==> src/rtl/nachi_pkg.sv <==
// Shared definitions for the nachi multicycle datapath control: state encoding,
// opcodes and the mux / ALU select constants driven by the controller.
package nachi_pkg;

  typedef enum logic [3:0] {
    S_FETCH    = 4'd0,
    S_DECODE   = 4'd1,
    S_MEMADR   = 4'd2,
    S_MEMRD    = 4'd3,
    S_MEMWB    = 4'd4,
    S_MEMWR    = 4'd5,
    S_EXECUTE  = 4'd6,
    S_ALUWB    = 4'd7,
    S_BRANCH   = 4'd8,
    S_ADDIEXEC = 4'd9,
    S_ADDIWB   = 4'd10,
    S_JUMP     = 4'd11
  } state_t;

  localparam logic [5:0] OP_RTYPE = 6'h00;
  localparam logic [5:0] OP_J     = 6'h02;
  localparam logic [5:0] OP_BEQ   = 6'h04;
  localparam logic [5:0] OP_ADDI  = 6'h08;
  localparam logic [5:0] OP_LW    = 6'h23;
  localparam logic [5:0] OP_SW    = 6'h2B;

  localparam logic [1:0] ALU_ADD   = 2'b00;
  localparam logic [1:0] ALU_SUB   = 2'b01;
  localparam logic [1:0] ALU_FUNCT = 2'b10;

  localparam logic [1:0] SRCB_REG   = 2'b00;
  localparam logic [1:0] SRCB_FOUR  = 2'b01;
  localparam logic [1:0] SRCB_SEXT  = 2'b10;
  localparam logic [1:0] SRCB_SHIFT = 2'b11;

  localparam logic [1:0] PCSRC_ALU    = 2'b00;
  localparam logic [1:0] PCSRC_ALUOUT = 2'b01;
  localparam logic [1:0] PCSRC_JUMP   = 2'b10;

endpackage

==> src/rtl/control_output_decode.sv <==
// Combinational map from controller state (plus mem_ready / zero qualifiers)
// to every datapath enable and mux select.
module control_output_decode
  import nachi_pkg::*;
(
  input  state_t     state,
  input  logic       reset,
  input  logic       mem_ready,
  input  logic       zero,
  output logic       mem_req,
  output logic       mem_write,
  output logic       ir_write,
  output logic       pc_en,
  output logic       reg_write,
  output logic       reg_dst,
  output logic       mem_to_reg,
  output logic       iord,
  output logic       alu_src_a,
  output logic [1:0] alu_src_b,
  output logic [1:0] pc_src,
  output logic [1:0] alu_op
);

  logic pc_write;
  logic branch;
  logic req_raw;
  logic wr_raw;
  logic ir_raw;
  logic rf_raw;

  always_comb begin
    req_raw    = 1'b0;
    wr_raw     = 1'b0;
    ir_raw     = 1'b0;
    rf_raw     = 1'b0;
    pc_write   = 1'b0;
    branch     = 1'b0;
    reg_dst    = 1'b0;
    mem_to_reg = 1'b0;
    iord       = 1'b0;
    alu_src_a  = 1'b0;
    alu_src_b  = SRCB_REG;
    pc_src     = PCSRC_ALU;
    alu_op     = ALU_ADD;
    unique case (state)
      S_FETCH: begin
        req_raw   = 1'b1;
        alu_src_b = SRCB_FOUR;
        ir_raw    = mem_ready;
        pc_write  = mem_ready;
      end
      S_DECODE: alu_src_b = SRCB_SHIFT;
      S_MEMADR, S_ADDIEXEC: begin
        alu_src_a = 1'b1;
        alu_src_b = SRCB_SEXT;
      end
      S_MEMRD: begin
        req_raw = 1'b1;
        iord    = 1'b1;
      end
      S_MEMWR: begin
        req_raw = 1'b1;
        iord    = 1'b1;
        wr_raw  = 1'b1;
      end
      S_MEMWB: begin
        rf_raw     = 1'b1;
        mem_to_reg = 1'b1;
      end
      S_EXECUTE: begin
        alu_src_a = 1'b1;
        alu_op    = ALU_FUNCT;
      end
      S_ALUWB: begin
        rf_raw  = 1'b1;
        reg_dst = 1'b1;
      end
      S_BRANCH: begin
        alu_src_a = 1'b1;
        alu_op    = ALU_SUB;
        pc_src    = PCSRC_ALUOUT;
        branch    = 1'b1;
      end
      S_ADDIWB: rf_raw = 1'b1;
      S_JUMP: begin
        pc_src   = PCSRC_JUMP;
        pc_write = 1'b1;
      end
      default: ;
    endcase
  end

  // Reset suppresses every write and the memory request without waiting for a clock edge.
  assign mem_req   = req_raw & ~reset;
  assign mem_write = wr_raw & ~reset;
  assign ir_write  = ir_raw & ~reset;
  assign reg_write = rf_raw & ~reset;
  assign pc_en     = (pc_write | (branch & zero)) & ~reset;

endmodule

==> src/rtl/multicycle_control_fsm.sv <==
// Main multicycle controller: state register, opcode-driven next-state logic,
// and the combinational output decoder.
module multicycle_control_fsm
  import nachi_pkg::*;
(
  input  logic       clk,
  input  logic       reset,
  input  logic [5:0] opcode,
  input  logic       zero,
  input  logic       mem_ready,
  output logic       mem_req,
  output logic       mem_write,
  output logic       ir_write,
  output logic       pc_en,
  output logic       reg_write,
  output logic       reg_dst,
  output logic       mem_to_reg,
  output logic       iord,
  output logic       alu_src_a,
  output logic [1:0] alu_src_b,
  output logic [1:0] pc_src,
  output logic [1:0] alu_op,
  output logic       illegal
);

  state_t state;
  state_t state_nxt;
  logic   is_store;
  logic   is_store_nxt;

  always_ff @(posedge clk or posedge reset) begin
    if (reset) begin
      state    <= S_FETCH;
      is_store <= 1'b0;
    end else begin
      state    <= state_nxt;
      is_store <= is_store_nxt;
    end
  end

  // The lw/sw distinction is captured in DECODE so MEMADR ignores later opcode changes.
  always_comb begin
    state_nxt    = state;
    is_store_nxt = is_store;
    illegal      = 1'b0;
    unique case (state)
      S_FETCH: if (mem_ready) state_nxt = S_DECODE;
      S_DECODE: begin
        is_store_nxt = (opcode == OP_SW);
        case (opcode)
          OP_LW, OP_SW: state_nxt = S_MEMADR;
          OP_RTYPE:     state_nxt = S_EXECUTE;
          OP_BEQ:       state_nxt = S_BRANCH;
          OP_ADDI:      state_nxt = S_ADDIEXEC;
          OP_J:         state_nxt = S_JUMP;
          default: begin
            state_nxt = S_FETCH;
            illegal   = 1'b1;
          end
        endcase
      end
      S_MEMADR:   state_nxt = is_store ? S_MEMWR : S_MEMRD;
      S_MEMRD:    if (mem_ready) state_nxt = S_MEMWB;
      S_MEMWR:    if (mem_ready) state_nxt = S_FETCH;
      S_EXECUTE:  state_nxt = S_ALUWB;
      S_ADDIEXEC: state_nxt = S_ADDIWB;
      S_MEMWB, S_ALUWB, S_ADDIWB, S_BRANCH, S_JUMP: state_nxt = S_FETCH;
      default:    state_nxt = S_FETCH;
    endcase
  end

  control_output_decode u_dec (
    .state      (state),
    .reset      (reset),
    .mem_ready  (mem_ready),
    .zero       (zero),
    .mem_req    (mem_req),
    .mem_write  (mem_write),
    .ir_write   (ir_write),
    .pc_en      (pc_en),
    .reg_write  (reg_write),
    .reg_dst    (reg_dst),
    .mem_to_reg (mem_to_reg),
    .iord       (iord),
    .alu_src_a  (alu_src_a),
    .alu_src_b  (alu_src_b),
    .pc_src     (pc_src),
    .alu_op     (alu_op)
  );

endmodule

==> config.mk <==
export PLATFORM = asap7
export DESIGN_NAME = multicycle_control_fsm
export DESIGN_NICKNAME = d
export VERILOG_FILES = /design/src/rtl/nachi_pkg.sv /design/src/rtl/control_output_decode.sv /design/src/rtl/multicycle_control_fsm.sv
export SDC_FILE = /design/constraint.sdc
export NUM_CORES = 1
export LEC_CHECK = 0
export BUFFER_PORTS_ARGS = -buffer_cell BUFx2_ASAP7_75t_R
export CAP_MARGIN = 20
export CORE_MARGIN = 2
export CORE_UTILIZATION = 50
export CORNER = TC
export CTS_CLUSTER_SIZE = 14
export DETAILED_ROUTE_END_ITERATION = 16
export PLACE_DENSITY = 0.89
export RECOVER_POWER = 50
export SYNTH_ARGS = -nofsm -noshare
export SYNTH_HDL_FRONTEND = slang
export SYNTH_SLANG_ARGS = --single-unit
==> constraint.sdc <==
# times in ps, capacitances in fF
create_clock -name clk -period 305 [get_ports clk]
set_clock_uncertainty 15 [all_clocks]
set_input_delay 45.75 -clock clk [delete_from_list [all_inputs] [get_ports clk]]
set_output_delay 45.75 -clock clk [all_outputs]
set_load 10 [all_outputs]
==> results.cfg, run 1 <==
[synth]
synth_top_area_share_pct = 20.4
syn_area_per_cell_um2 = 0.113
netlist_top_cells_area = DFFASRHQNx1_ASAP7_75t_R, AND3x1_ASAP7_75t_R, OA211x2_ASAP7_75t_R, NOR2x1_ASAP7_75t_R, OA21x2_ASAP7_75t_R
yosys_warnings = 1
synth.most_common_cell = AND3x1_ASAP7_75t_R
synth_flop_cell = DFFASRHQNx1_ASAP7_75t_R
synth-seq-cells = 5
synthesis.instances = 82
synth_largest_area_cell = DFFASRHQNx1_ASAP7_75t_R
synth_seq_area_share_pct = 20.4
post_synth_num_cell_types = 28
synthArstFlopShare_pct = 100
synth.cell_area_um2 = 9.30
post_synth_most_frequent_cells = AND3x1_ASAP7_75t_R, INVx1_ASAP7_75t_R, NOR2x1_ASAP7_75t_R

[placement]
place_worst_setup_slack_ps = 19.8
dp.final_hpwl_um = 201
portBuffers = 25
gp_congestion = 0.540

[route]
firstDrtPassIters = 2
vias = 905
drt-total-wl_um = 254
vias_per_cell = 5.95
drtAntennaViolNets = 0
drt_iter0_drc = 14
route.detailed.drc = 0
routed_wire_length_per_instance_um = 1.67

[status]
status = finished with violations
failing_checks = negative setup slack

[timing]
finalCritPeriodShare_pct = 102
setup_slack_ps = -5.87
slew_viol_final = 0
worst_pin_slew_ps = 77.3
setup_viol = 1
final-hold-violation-count = 0
timing.final.crit_period_ps = 311
achievable-frequency_mhz = 3220
rsz_0062_raised_after_global_routing = true
relSlewSlack_pct = 75.9

[clock_network]
cts.sinks = 5
cts_made_buffers = 3
maximum_clock_path_buffer_count = 2
cts_hold_buffers = 0
clock_latency_ps = 37
clock-root-buffer = BUFx2_ASAP7_75t_R
clock_tree_from_tritoncts = done
clock_tree.htree_level_count = 1
clock_transition_at_path_regs_ps = 15

[power]
power.static_leakage_nw = 13.8
p_clk_share_pct = 10.4
power-per-cell-area_nw_per_um2 = 23000
total_power_mw = 0.316
p_sw_share_pct = 51.2
power.share.sequential_pct = 9.4
switching_power_mw = 0.162
combPwrFrac_pct = 80.3
internal_power_mw = 0.154
peakVddDrop_mv = 8.93

[setup_path]
critical-path-max-stage-delay_ps = 72
crit_arrival_ps = 250
timing.setup.critical_path_class = reg -> out
worstSetupStartpointType = register
ff2ff_path_depth = 5
worst_setup_path_end_kind = primary output
critical_path_peak_fanout = 7
cp_data_required_time_ps = 244
regToRegStartpoint = state[1]
worst_path_most_repeated_cell = BUFx6f_ASAP7_75t_R
cp_cell_sequence = BUFx6f, XOR2x2, AND3x1, OA21x2, BUFx6f
r2r_slack_ps = 53
crit-reg2reg-capture = state[1]
critPathSlowestCell = DFFASRHQNx1_ASAP7_75t_R

[final_layout]
finalNetCount = 133
fillerInstances = 78
antennaDiodeCount = 0
multi_input_area_um2 = 6.46
sequential_cell_area_um2 = 1.90
drive_above_1_share_pct = 55.7
syn_to_final_growth_pct = 47.6

[hold_path]
min-delay-path-class = in -> async

[floorplanning]
die_w_um = 8.31
core-area_um2 = 17.1
initial_core_util_pct = 54.5
die_height_um = 8.31
die-area_um2 = 69.1
ios = 26
fp-row-count = 15

[grt]
remaining_overflow_grt = 0
vias_in_the_first_global_route = 844
gr-usage-all-layers_pct = 4.40
grt_start_max_net_pins = 14
grt_pass1_wl_um = 385

[run]
maxCapViolCount = 0
cell families after synthesis:
family | share of synthesized area (%)
other cells | 0.470
buf+inv | 10.7
flops | 20.4
simple gates | 36.2
compound gates | 27.0
xor+xnor | 5.33
power by group through the flow:
stage | Sequential [mW] | Clock, mW | Combinational, mW
CTS | 0.0289 | 0.0329 | 0.237
global placement | 0.0384 | 0 | 0.212
global route | 0.0298 | 0.0341 | 0.259
floorplan | 0.0332 | 0 | 0.179
finish | 0.0295 | 0.0327 | 0.253
detailed placement | 0.0386 | 0 | 0.213
registers in the layout, indices dropped and copies added, names as in the netlist:
register,flops
state,4
is_store,1
cells in the final DEF (no fill, tap or decap), types with 2 or more instances in the layout:
master                   netlist  routed
AND2x2_ASAP7_75t_R             5       4
AND3x1_ASAP7_75t_R            12      10
AND3x2_ASAP7_75t_R             0       2
AND4x1_ASAP7_75t_R             4       4
AO21x1_ASAP7_75t_R             4       4
AO32x1_ASAP7_75t_R             2       2
BUFx2_ASAP7_75t_R              1      20
BUFx3_ASAP7_75t_R              2      12
BUFx4f_ASAP7_75t_R             0       2
BUFx6f_ASAP7_75t_R             2       6
DFFASRHQNx1_ASAP7_75t_R        5       5
INVx1_ASAP7_75t_R              9       8
INVx2_ASAP7_75t_R              1       2
NAND2x1_ASAP7_75t_R            4       4
NOR2x1_ASAP7_75t_R             6       6
OA211x2_ASAP7_75t_R            5       5
OA21x2_ASAP7_75t_R             5       5
OA22x2_ASAP7_75t_R             2       2
TIEHIx1_ASAP7_75t_R            1       5
XOR2x2_ASAP7_75t_R             2       2
critical path, delay by kind of cell (launching register included):
family	cells	cell delay [ps]
xor gates and xnor gates	1	33
buffers and inverters	2	53
AOI/OAI and AO/OA	1	24
DFF	1	72
and+or+nand+nor	1	27
metrics by stage:
stage | hold slack [ps] | TNS [ps] | cells | utilization (%) | cell area (um^2)
2_1_floorplan | 26.6 | 0 | 86 | - | 9.49
3_3_place_gp | 48.2 | 0 | 142 | 71.7 | 12.2
5_1_grt | 6.39 | -24.7 | 152 | 80.5 | 13.7
6_report | 7.36 | -5.87 | 152 | 80.5 | 13.7
4_1_cts | 6.73 | -11.3 | 150 | 77.1 | 13.2
3_5_place_dp | 47.8 | 0 | 142 | 71.7 | 12.2
worst max-delay path by stage:
stage,start,end,slack (ps),cells past startpoint
floorplan,state[1],mem_req,0.7,3
finish,state[1],mem_req,-6,5
detailed placement,state[2],mem_req,20,4
global placement,state[2],mem_req,20,4
CTS,state[1],alu_src_b[1],-6,5
global route,state[1],mem_req,-12,5
timing repair:
item / CTS / global route
resized for setup: 2 / 19
gates cloned: 0 / 1
pin swaps: 0 / 2
setup endpoints to repair: 11 / 11
setup buffers: 4 / 1
hold endpoints to repair: 0 / 0
area by class of cell:
type	count	area share, %
Clock buffer	4	3.08
Inverter	10	3.40
Multi-Input combinational cell	61	47.0
Sequential cell	5	13.8
Tap cell	30	6.37
Tie cell	5	1.59
Timing Repair Buffer	37	24.7
routing by layer:
layer  wire, um  vias up  GRT usage, %
M4           30       16          1.68
M1            -      365             -
M7            0        -             0
M2           80      462          7.38
M5           21        0          3.34
M6            0        0             0
M3          122       62          9.11
No activity file was read; power rests on OpenSTA's default activity.
==> inputs of run 2 (changes only) <==
--- a/config.mk
+++ b/config.mk
@@ -8,12 +8,15 @@
 export BUFFER_PORTS_ARGS = -buffer_cell BUFx2_ASAP7_75t_R
 export CAP_MARGIN = 20
 export CORE_MARGIN = 2
-export CORE_UTILIZATION = 50
+export CORE_UTILIZATION = 52
 export CORNER = TC
+export CTS_BUF_LIST = BUFx16f_ASAP7_75t_R
 export CTS_CLUSTER_SIZE = 14
 export DETAILED_ROUTE_END_ITERATION = 16
-export PLACE_DENSITY = 0.89
+export PLACE_DENSITY = 0.9
 export RECOVER_POWER = 50
 export SYNTH_ARGS = -nofsm -noshare
 export SYNTH_HDL_FRONTEND = slang
+export SYNTH_HIERARCHICAL = 1
+export SYNTH_MINIMUM_KEEP_SIZE = 0
 export SYNTH_SLANG_ARGS = --single-unit
==> run 2 against run 1 <==
Non-clock buffer count up 1. The flow now finishes without violations. Sequential cell count stayed put. Total power grew 26%. Fmax rose by 3.2%. Largest cell class unchanged.
==> results.cfg, run 2 <==
[timing]
worst_pin_slew_ps = 51.4
final-hold-violation-count = 0
setup_slack_ps = 3.76
slew_viol_final = 0
timing.final.crit_period_ps = 301
setup_viol = 0
finalHoldWorstSlack_ps = 10.7
relSlewSlack_pct = 83.9
finalCritPeriodShare_pct = 98.8
achievable-frequency_mhz = 3320

[final_layout]
max_flop_register = state
syn_to_final_growth_pct = 42.8
most-common-layout-cells = BUFx2_ASAP7_75t_R, BUFx3_ASAP7_75t_R, AND3x1_ASAP7_75t_R, INVx1_ASAP7_75t_R, NOR2x1_ASAP7_75t_R
finalNetCount = 145
reg_top3 = state x4, is_store x1
fillerInstances = 90
final_area_um2 = 15.9
mostFrequentLayoutCell = BUFx2_ASAP7_75t_R
number_of_cells_in_the_finished_layout_apart_from_fillers = 166
largest_register_ff_count = 4
antennaDiodeCount = 0
drive_above_1_share_pct = 53.0

[floorplanning]
fp-row-count = 16
core-area_um2 = 19.6
ios = 26
die_height_um = 8.63
die_w_um = 8.63
die-area_um2 = 74.4
initial_core_util_pct = 56.8

[setup_path]
cp_cell_sequence = INVx2, INVx1, AND3x1, OA211x2, BUFx3
critPathSlowestCell = DFFASRHQNx1_ASAP7_75t_R
ff2ff_path_depth = 5
worst_path_dominant_cell_family = buffers and inverters
crit-reg2reg-capture = state[2]
worst_setup_path_end_kind = primary output
regToRegStartpoint = state[1]
r2r_slack_ps = 53
critical_path_peak_fanout = 9
critical-path-max-stage-delay_ps = 66
timing.setup.critical_path_class = reg -> out
timing.critical_path.to = mem_req
crit_arrival_ps = 240
critical_path.n_buffers_inverters = 3
critical_path_cell_count = 5
worstSetupStartpointType = register
crit_path_start = state[2]
cp_data_required_time_ps = 244

[route]
vias_per_cell = 6.22
drtAntennaViolNets = 0
drt_iter0_drc = 38
routed-wl-m3_um = 139
firstDrtPassIters = 3
vias = 1033
wirelength_m2_um = 87
routed_wire_length_per_instance_um = 1.64
drt-total-wl_um = 272
routed-wl-m4_um = 32
route.detailed.drc = 0

[synth]
synthXorXnorAreaFrac_pct = 8.90
yosys_warnings = 33
synth.most_common_cell = AND3x1_ASAP7_75t_R
synth_top_area_share_pct = 17.0
syn_area_per_cell_um2 = 0.120
synth_largest_area_cell = DFFASRHQNx1_ASAP7_75t_R
post_synth_most_frequent_cells = AND3x1_ASAP7_75t_R, INVx1_ASAP7_75t_R, NOR2x1_ASAP7_75t_R
synth_comb_area_leader = simple AND/OR/NAND/NOR gates
synth_compound_area_share_pct = 17.8
synth_flop_cell = DFFASRHQNx1_ASAP7_75t_R
post_synth_num_cell_types = 34
netlist_top_cells_area = DFFASRHQNx1_ASAP7_75t_R, AND3x1_ASAP7_75t_R, BUFx6f_ASAP7_75t_R, NOR2x1_ASAP7_75t_R, OA21x2_ASAP7_75t_R
synth.cell_area_um2 = 11.1
synth_seq_area_share_pct = 17.0
synthArstFlopShare_pct = 100
synth-simple-area-share_pct = 43.6
synth_adder_area_share_pct = 0
synthesis.instances = 93
synth-seq-cells = 5

[clock_network]
clock_transition_at_path_regs_ps = 7
clock_tree_from_tritoncts = done
cts.sinks = 5
cts_made_buffers = 3
cts_hold_buffers = 0
clock_tree.htree_level_count = 1
clock_latency_ps = 34
maximum_clock_path_buffer_count = 2
clock-root-buffer = BUFx16f_ASAP7_75t_R

[placement]
dp.final_hpwl_um = 203
portBuffers = 25
post_placement_cell_count = 155
gp_congestion = 0.527
place_worst_setup_slack_ps = 20.9
detailed_place.area_um2 = 14.0

[grt]
gr-usage-all-layers_pct = 4.16
grt_start_max_net_pins = 12
vias_in_the_first_global_route = 929
grt_pass1_wl_um = 410
remaining_overflow_grt = 0

[power]
switching_power_mw = 0.187
internal_power_mw = 0.210
power-per-cell-area_nw_per_um2 = 24900
power.static_leakage_nw = 14.5
p_clk_share_pct = 20.8
combPwrFrac_pct = 70.4
p_sw_share_pct = 47.1
total_power_mw = 0.396
power.share.sequential_pct = 8.8
peakVddDrop_mv = 9.72

[hold_path]
min-delay-path-class = in -> async

[run]
maxCapViolCount = 0

[status]
status = completed
-- run 2: cell count changes after synthesis, sizes merged, moves of 2 or more --
cell   change
AOI21      +2
AO32       -2
AO21       -4
OR3        +5
NOR3       +4
AO221      +2
INV        +2
XNOR2      +3
OA22       -2
AND5       +2
AO22       -2
AND2       -3
-- run 2: cells by family (layout without fill, tap and decap cells) --
family / count (synthesis) / in the layout
flip-flops: 5 / 5
AND/OR/NAND/NOR: 47 / 47
buffers and inverters: 18 / 55
XOR/XNOR: 6 / 6
other: 1 / 5
AO/OA/AOI/OAI: 16 / 16
-- run 2: metrics by stage --
stage	TNS, ps	utilization [%]
floorplan	0	-
global placement	0	71.4
detailed placement	0	71.4
CTS	0	78.8
global route	-2.20	81.2
finish	0	81.2
-- run 2: power by group through the flow --
stage	clock [mW]	combinational, mW	sequential [mW]
after CTS	0.0826	0.266	0.0341
after global routing	0.0844	0.288	0.0355
after global placement	0	0.250	0.0332
after detailed placement	0	0.252	0.0332
after floorplan	0	0.224	0.0342
final	0.0823	0.279	0.0351
-- run 2: final cells by class --
class                   instances  area, um^2  share of cell area (%)
multi-input cells              69        7.84                    49.3
repair buffers                 38        3.32                    20.9
well taps                      32       0.933                    5.87
clock inverters                 1      0.0437                   0.275
tie cells                       5       0.219                    1.37
clock buffers                   3       0.962                    6.05
inverters                      12       0.642                    4.03
repair inverters                1      0.0437                   0.275
flip-flops and latches          5        1.90                    11.9
-- run 2: metal layers --
| metal | part of all wire (%) | GRT usage [%] | vias up |
|---|---|---|---|
| M1 | - | - | 401 |
| M6 | 0 | 0 | 0 |
| M2 | 32 | 7.89 | 545 |
| M3 | 51 | 8.33 | 70 |
| M4 | 12 | 1.88 | 17 |
| M7 | 0 | 0 | - |
| M5 | 4.4 | 2.17 | 0 |
-- run 2: how the worst min path moves through the flow --
stage | start | endpoint | slack (ps) | cells after the start
4_1_cts | reset | state[1] | 11 | 2
3_5_place_dp | reset | state[1] | 45 | 2
3_3_place_gp | reset | state[1] | 45 | 2
2_1_floorplan | reset | is_store | 20 | 1
5_1_grt | reset | state[2] | 12 | 2
6_report | reset | state[2] | 11 | 2
-- run 2: timing repair --
action | in CTS | in global routing
setup buffers | 4 | 2
endpoints found under the setup margin | 7 | 8
resized for setup | 7 | 9
cloned | 0 | 1
